$ cat src/rtl/fifo_serializer.sv
// fifo_serializer: drains an upstream FIFO one word at a time and sends each
// word on a serial line as start(0), WIDTH data bits LSB first, stop(1).
// Every output is decoded from registered state, so no input reaches an output
// through combinational logic alone.
module fifo_serializer #(
  parameter int unsigned WIDTH        = 16,
  parameter int unsigned CLKS_PER_BIT = 4
) (
  input  logic             clk_i,
  input  logic             reset_i,
  input  logic             fifo_empty_i,
  input  logic [WIDTH-1:0] fifo_data_i,
  output logic             fifo_read_en_o,
  output logic             tx_o,
  output logic             busy_o,
  output logic             frame_done_o
);

  // A value of 1 would give $clog2 == 0, so both counter widths have a floor of 1.
  localparam int unsigned BAUD_W = (CLKS_PER_BIT > 1) ? $clog2(CLKS_PER_BIT) : 1;
  localparam int unsigned IDX_W  = (WIDTH > 1) ? $clog2(WIDTH) : 1;
  localparam logic [BAUD_W-1:0] BAUD_LAST = BAUD_W'(CLKS_PER_BIT - 1);
  localparam logic [IDX_W-1:0]  IDX_LAST  = IDX_W'(WIDTH - 1);

  typedef enum logic [2:0] {
    S_IDLE,
    S_READ,
    S_CAPTURE,
    S_START,
    S_DATA,
    S_STOP
  } state_t;

  state_t             r_state;
  state_t             w_next_state;
  logic [WIDTH-1:0]   r_shift;
  logic [BAUD_W-1:0]  r_baud;
  logic [IDX_W-1:0]   r_bit_idx;
  logic               w_bit_end;

  // The current bit period ends in this cycle.
  assign w_bit_end = (r_baud == BAUD_LAST);

  // State register.
  always_ff @(posedge clk_i or negedge reset_i) begin
    if (!reset_i) begin
      r_state <= S_IDLE;
    end else begin
      r_state <= w_next_state;
    end
  end

  // Next-state decision. fifo_empty_i is looked at only in IDLE and on the
  // final STOP cycle, so an empty FIFO is never popped.
  always_comb begin
    w_next_state = r_state;
    case (r_state)
      S_IDLE:    if (!fifo_empty_i) w_next_state = S_READ;
      S_READ:    w_next_state = S_CAPTURE;
      S_CAPTURE: w_next_state = S_START;
      S_START:   if (w_bit_end) w_next_state = S_DATA;
      S_DATA:    if (w_bit_end && (r_bit_idx == IDX_LAST)) w_next_state = S_STOP;
      S_STOP: begin
        if (w_bit_end) begin
          w_next_state = fifo_empty_i ? S_IDLE : S_READ;
        end
      end
      default:   w_next_state = S_IDLE;
    endcase
  end

  // Shift register, baud counter and bit index.
  always_ff @(posedge clk_i or negedge reset_i) begin
    if (!reset_i) begin
      r_shift   <= '0;
      r_baud    <= '0;
      r_bit_idx <= '0;
    end else begin
      case (r_state)
        S_CAPTURE: begin
          r_shift   <= fifo_data_i;
          r_baud    <= '0;
          r_bit_idx <= '0;
        end
        S_START, S_STOP: begin
          r_baud <= w_bit_end ? '0 : r_baud + 1'b1;
        end
        S_DATA: begin
          if (w_bit_end) begin
            r_baud    <= '0;
            r_shift   <= r_shift >> 1;
            r_bit_idx <= r_bit_idx + 1'b1;
          end else begin
            r_baud <= r_baud + 1'b1;
          end
        end
        default: begin
          r_baud <= '0;
        end
      endcase
    end
  end

  // Output decode from the registered state.
  always_comb begin
    fifo_read_en_o = 1'b0;
    tx_o           = 1'b1;
    busy_o         = 1'b1;
    frame_done_o   = 1'b0;
    case (r_state)
      S_IDLE:  busy_o = 1'b0;
      S_READ:  fifo_read_en_o = 1'b1;
      S_START: tx_o = 1'b0;
      S_DATA:  tx_o = r_shift[0];
      S_STOP:  frame_done_o = w_bit_end;
      default: ;
    endcase
  end

endmodule

$ cat config.mk
export PLATFORM = ihp-sg13g2
export DESIGN_NAME = fifo_serializer
export DESIGN_NICKNAME = d
export VERILOG_FILES = /design/src/rtl/fifo_serializer.sv
export SDC_FILE = /design/constraint.sdc
export NUM_CORES = 1
export LEC_CHECK = 0
export BUFFER_PORTS_ARGS = -buffer_cell sg13g2_buf_1
export CORE_UTILIZATION = 34
export DETAILED_ROUTE_END_ITERATION = 8
export SETUP_SLACK_MARGIN = 0.2
export SYNTH_ARGS = -nofsm -noshare
export SYNTH_HDL_FRONTEND = slang
export SYNTH_SLANG_ARGS = --single-unit
$ cat constraint.sdc
create_clock -name clk_i -period 1.3 [get_ports clk_i]
set_input_delay 0.065 -clock clk_i [delete_from_list [all_inputs] [get_ports clk_i]]
set_output_delay 0.065 -clock clk_i [all_outputs]
set_load 0.03 [all_outputs]
==> flow_summary.yaml, run 1 <==
synth:
  synth-seq-cells: 25
  synth_top_cell_area_share_pct: 49.2
  yosysWarnings: 1
  synth_top_area_cell: "dfrbpq_1"
  ys_seq_area_share_pct: 49.2
  synth_cell_types: 26
  syn-instance-count: 123
  syn_area_per_cell_um2: 20.2
  syn_nets: 142
  syn_area_um2: 2490
  synth_area_leaders: "dfrbpq_1 49%, mux2_1 22%, buf_8 3.8%"
drt:
  routed_wl_mm: 4.00
  detailedRoute.firstIterationViolations: 69
  wire_per_inst_um: 24.4
  ant_nets: 0
  viasPerCell: 6.10
  drc: 0
  route.vias.total: 1000
  dr.pass1.iters: 4
pwr:
  power.static_leakage_nw: 281
  power.density_nw_per_um2: 936
  ir_worst_vdd_v: 0.00439
clock_network:
  cts_sinks: 25
  cts_tree: "built"
  holdBufCountCts: 0
  h-tree-depth: 2
  clkTransAtPathRegs_ns: 0.05
  clock-root-buffer: "buf_4"
  clk_latency_ns: 0.19
  cts_made_buffers: 5
  cts_buffer_depth: 2
worst_setup_path:
  crit_arrival_ns: 1.10
  crit_type: "register to register"
  reg2reg_depth: 5
  regToRegSetupSlack_ns: 0.28
  end_kind: "register"
  worstPathRequired_ns: 1.38
  r2r_start: "r_state[1]$_DFFE_PN0P_"
  worstReg2RegEnd: "r_shift[8]$_DFFE_PN0P_"
  cp-start-kind: "register"
  critPathMaxFanout: 8
sta:
  setup_violations: 0
  finalHoldViolations: 0
  setup_tns_ns: 0
  finalClockSkew_ns: 0.00458
  setup_ws_ns: 0.281
  rsz0062_at_grt: "false"
  worstMarginPinSlew_ns: 0.225
  fin_crit_sh_pct: 78.4
  maxSlewViolCount: 0
  slew-limit-headroom_pct: 91.0
  min_period_ns: 1.02
  fanout_violations: 0
  fmax_mhz: 982
flow_run:
  drv_cap: 0
die:
  core_area_um2: 7070
  die_x_um: 121
  die_height_um: 121
  nWellTaps: 0
  std_cell_rows: 22
  dieArea_um2: 14500
  start_util_pct: 35.2
  io_pins: 23
placement:
  port_buffers: 22
  dp_hpwl_mm: 3.06
  pre_cts_ws_ns: 0.143
  gp_congestion: 0.465
final_layout:
  fillers: 451
  area_growth_pct: 9.99
  most-common-layout-cells: "30 x mux2_1, 30 x buf_1, 24 x dfrbpq_1"
  drive_gt1_share_pct: 12.2
  antenna_cells: 0
  fin_nets: 182
min_path:
  whs_path_depth: 3
  holdPathEnd: "r_shift[15]$_DFFE_PN0P_"
  min-delay-start: "fifo_data_i[15]"
  min_path_type: "input port to register"
grt:
  grt-ovfl-total: 0
  antenna_found_initial: 0
  grt_pass1_vias: 1040
  grt_pass1_wl_mm: 6.37
  grt_util_all_layers_pct: 4.02
  grt_max_degree: 9
run_status:
  status: "finished clean"
where the power goes:
| part | internal, mW | switching [mW] |
|---|---|---|
| sequential | 1.46 | 0.118 |
| combinational | 0.353 | 0.310 |
| clock | 0.149 | 0.167 |
| total | 1.97 | 0.595 |
sequential cells by signal (all words and copies together) (netlist names):
name	cells
r_shift	16
r_bit_idx	4
r_state	3
r_baud	2
worst max-delay path, stage by stage, from the launching register on:
cell      delay (ns)
dfrbpq_1        0.24
nor2_2          0.07
nand2_2         0.06
buf_1           0.21
mux2_1          0.22
mux2_1          0.11
synthesized netlist by cell type:
cell	count
a22oi_1	2
nand2_2	1
a221oi_1	2
nor2_2	2
mux2_1	30
buf_1	1
buf_16	1
a21oi_1	1
inv_1	4
buf_8	4
xnor2_1	1
and2_1	3
nand3_1	3
dfrbpq_1	25
nor2b_2	1
nand2_1	5
nor2b_1	2
a21o_1	2
nand4_1	1
nor3_1	4
nand2b_1	4
nor4_1	3
nor2_1	11
o21ai_1	8
a21oi_2	1
or4_1	1
layout make-up:
cell class	count	area, um^2	share of cell area, %
multi-input combinational	88	1100	40.0
clock buffer	5	72.6	2.65
clock inverter	3	16.3	0.596
timing repair buffer	39	305	11.1
sequential	25	1230	44.8
inverter	4	21.8	0.795
worst max path at each step:
stage                     depth (start not counted)                   start  slack, ns                      end
final                                             5  r_state[1]$_DFFE_PN0P_       0.28   r_shift[8]$_DFFE_PN0P_
after global routing                              5  r_state[1]$_DFFE_PN0P_       0.20   r_shift[8]$_DFFE_PN0P_
after CTS                                         6  r_state[1]$_DFFE_PN0P_       0.14                     tx_o
after detailed placement                          5  r_state[2]$_DFFE_PN0P_       0.14   r_shift[2]$_DFFE_PN0P_
after global placement                            5  r_state[2]$_DFFE_PN0P_       0.18   r_shift[3]$_DFFE_PN0P_
after floorplan                                   6  r_state[1]$_DFFE_PN0P_       0.27  r_shift[14]$_DFFE_PN0P_
kinds of logic (layout without fill, tap and decap cells):
family | after synthesis | after routing | share of synthesized area (%)
AO/OA/AOI/OAI | 16 | 16 | 6.92
XOR/XNOR | 1 | 1 | 0.583
multiplexers | 30 | 30 | 21.9
AND/OR/NAND/NOR | 41 | 41 | 14.7
buffers and inverters | 10 | 51 | 6.78
flip-flops | 25 | 25 | 49.2
through the flow:
stage / hold slack [ns] / instance area (um^2) / cells / util [%] / power, mW
floorplan: 0.162 / 2490 / 123 / - / 2.12
global placement: 0.280 / 2590 / 151 / 36.6 / 2.19
detailed placement: 0.287 / 2590 / 151 / 36.6 / 2.23
CTS: 0.0764 / 2690 / 159 / 38.0 / 2.55
global route: 0.0882 / 2740 / 164 / 38.8 / 2.69
finish: 0.0842 / 2740 / 164 / 38.8 / 2.56
metal layers:
layer   share of wire (%)  track usage, %  wire length, um
Metal2                 56            10.5             2220
Metal3                 42            6.14             1690
Metal4                2.0               0               80
Metal5                  0               0                0
repair_timing:
action	4_1_cts	5_1_grt
pin swaps	0	1
hold endpoints to repair	0	0
gates cloned	0	0
setup endpoints to repair	18	16
setup buffers	0	5
gates resized for setup	4	6
(Power assumes the default switching activity.)
==> run 2: changes to the inputs <==
==> constraint.sdc (replaced) <==
create_clock -name clk_i -period 0.9 [get_ports clk_i]
set_input_delay 0.045 -clock clk_i [delete_from_list [all_inputs] [get_ports clk_i]]
set_output_delay 0.045 -clock clk_i [all_outputs]
set_load 0.03 [all_outputs]
==> flow_summary.yaml, run 2 (same netlist as run 1, synthesis figures left out) <==
drt:
  ant_nets: 0
  wire_per_inst_um: 24.1
  dr.pass1.iters: 4
  drc: 0
  route.vias.total: 1066
  routed_wl_mm: 4.48
  detailedRoute.firstIterationViolations: 62
  viasPerCell: 5.73
pwr:
  power.static_leakage_nw: 263
  comb_power_share_pct: 33.9
  swShare_pct: 23.7
  ir_worst_vdd_v: 0.00846
  internal-power_mw: 3.17
  switching_power_mw: 0.982
  power_mw: 4.15
  seqPwrFrac_pct: 55.0
  p_clk_share_pct: 11.1
  power.density_nw_per_um2: 1290
worst_setup_path:
  crit_path_top_delay_cell: "dfrbpq_2"
  critPathMaxFanout: 8
  r2r_start: "r_state[2]$_DFFE_PN0P_"
  worstPathRequired_ns: 0.98
  regToRegSetupSlack_ns: -0.01
  crit_path_max_incr_delay_ns: 0.20
  reg2reg_depth: 5
  end_kind: "register"
  endpoint: "r_shift[6]$_DFFE_PN0P_"
  cp-startpoint: "r_state[2]$_DFFE_PN0P_"
  worstReg2RegEnd: "r_shift[6]$_DFFE_PN0P_"
  crit_arrival_ns: 0.99
  crit_chain: "nor2b_2 -> a21oi_2 -> nor2_2 -> buf_8 -> mux2_1"
  cp-start-kind: "register"
  crit_type: "register to register"
final_layout:
  area_growth_pct: 29.2
  antenna_cells: 0
  final_common_cell: "buf_1"
  top_regs: "r_shift (16), r_bit_idx (4), r_state (3)"
  regMostFlops: "r_shift"
  largest_reg_flops: 16
  most-common-layout-cells: "33 x buf_1, 30 x mux2_1, 22 x dfrbpq_1"
  fillers: 422
  drive_gt1_share_pct: 30.6
  fin_nets: 204
clock_network:
  cts_sinks: 25
  clk_latency_ns: 0.20
  clock-root-buffer: "buf_4"
  clkTransAtPathRegs_ns: 0.05
  cts_made_buffers: 5
  h-tree-depth: 2
  cts_buffer_depth: 2
  cts_tree: "built"
die:
  die_x_um: 121
  std_cell_rows: 22
  io_pins: 23
  core_area_um2: 7070
  die_height_um: 121
  start_util_pct: 35.2
  nWellTaps: 0
  dieArea_um2: 14500
run_status:
  violations: "setup timing"
  status: "finished with violations"
sta:
  setup_ws_ns: -0.0106
  finalHoldViolations: 0
  rsz0062_at_grt: "true"
  setup_violations: 10
  fmax_mhz: 1100
  worstMarginPinSlew_ns: 0.231
  min_period_ns: 0.911
  finalClockSkew_ns: 0.00367
  maxSlewViolCount: 0
  fanout_violations: 0
  fin_crit_sh_pct: 101
  setup_tns_ns: -0.0474
  slew-limit-headroom_pct: 90.8
grt:
  gr-usage-metal2_pct: 11.4
  grt_max_degree: 9
  grt_pass1_wl_mm: 6.96
  grt_pass1_vias: 1133
  grt_busiest_layer: "Metal2"
  antenna_found_initial: 0
  grt_util_all_layers_pct: 4.39
  use_metal3_pct: 6.71
  grt-ovfl-total: 0
  grt.metal4_usage_pct: 0
placement:
  gp_congestion: 0.463
  port_buffers: 22
  dp_hpwl_mm: 3.28
min_path:
  min_path_type: "input port to register"
flow_run:
  drv_cap: 0
==> run 2: changes by cell type in the layout (fill, tap and decap cells not counted), moves of 3 or more <==
cell | previous run | this run
buf_1 | 30 | 33
buf_2 | 8 | 12
buf_8 | 0 | 13
nand2_1 | 5 | 1
nand2_2 | 1 | 5
nor2_1 | 11 | 7
nor2_2 | 2 | 6
==> run 2: area by class of cell <==
| cell class | count | area (um^2) | share of cell area, % |
|---|---|---|---|
| clock inverters | 3 | 16.3 | 0.508 |
| repair buffers | 61 | 699 | 21.7 |
| flip-flops and latches | 25 | 1230 | 38.2 |
| inverters | 4 | 32.7 | 1.02 |
| multi-input cells | 88 | 1170 | 36.3 |
| clock buffers | 5 | 72.6 | 2.26 |
==> run 2: what timing repair did <==
item	in CTS	in global routing
gates resized for setup	34	13
setup endpoints to repair	29	29
hold buffers	0	0
pin swaps	14	7
setup buffers	14	3
==> run 2: worst min-delay path by stage <==
| stage | start | slack, ns | to | depth (start not counted) |
|---|---|---|---|---|
| 6_report | fifo_data_i[15] | 0.05 | r_shift[15]$_DFFE_PN0P_ | 3 |
| 3_3_place_gp | fifo_data_i[15] | 0.26 | r_shift[15]$_DFFE_PN0P_ | 3 |
| 5_1_grt | fifo_data_i[15] | 0.06 | r_shift[15]$_DFFE_PN0P_ | 3 |
| 4_1_cts | fifo_data_i[15] | 0.05 | r_shift[15]$_DFFE_PN0P_ | 3 |
| 3_5_place_dp | fifo_data_i[15] | 0.26 | r_shift[15]$_DFFE_PN0P_ | 3 |
| 2_1_floorplan | reset_i | 0.14 | r_baud[0]$_DFF_PN0_ | 0 |
==> run 2: power groups by stage <==
stage	logic (mW)	registers, mW	clock network [mW]
3_3_place_gp	1.06	2.29	0
3_5_place_dp	1.10	2.29	0
4_1_cts	1.37	2.28	0.480
6_report	1.41	2.28	0.461
2_1_floorplan	0.828	2.26	0
5_1_grt	1.52	2.31	0.523
==> run 2: per-layer routing <==
layer   vias up  routed length, um
Metal5        -                  0
Metal4        0                 68
Metal3       14               1870
Metal2      471               2540
Metal1      581                  -
==> run 2: worst max-delay path: cells and delay by family (launching register included) <==
| kind | cells | cell delay [ns] |
|---|---|---|
| mux | 1 | 0.16 |
| buf+inv | 1 | 0.12 |
| flops | 1 | 0.20 |
| simple gates | 2 | 0.24 |
| compound gates | 1 | 0.07 |
==> run 2: per-stage QoR <==
stage / cells / hold WS, ns / instance area [um^2] / utilization [%] / setup slack [ns]
floorplan: 123 / 0.142 / 2540 / - / -0.0971
global route: 186 / 0.0551 / 3220 / 45.5 / -0.0669
finish: 186 / 0.0541 / 3220 / 45.5 / -0.0106
CTS: 183 / 0.0540 / 3130 / 44.3 / -0.00590
global placement: 161 / 0.257 / 2780 / 39.3 / 0.0220
detailed placement: 161 / 0.264 / 2780 / 39.3 / -0.0118
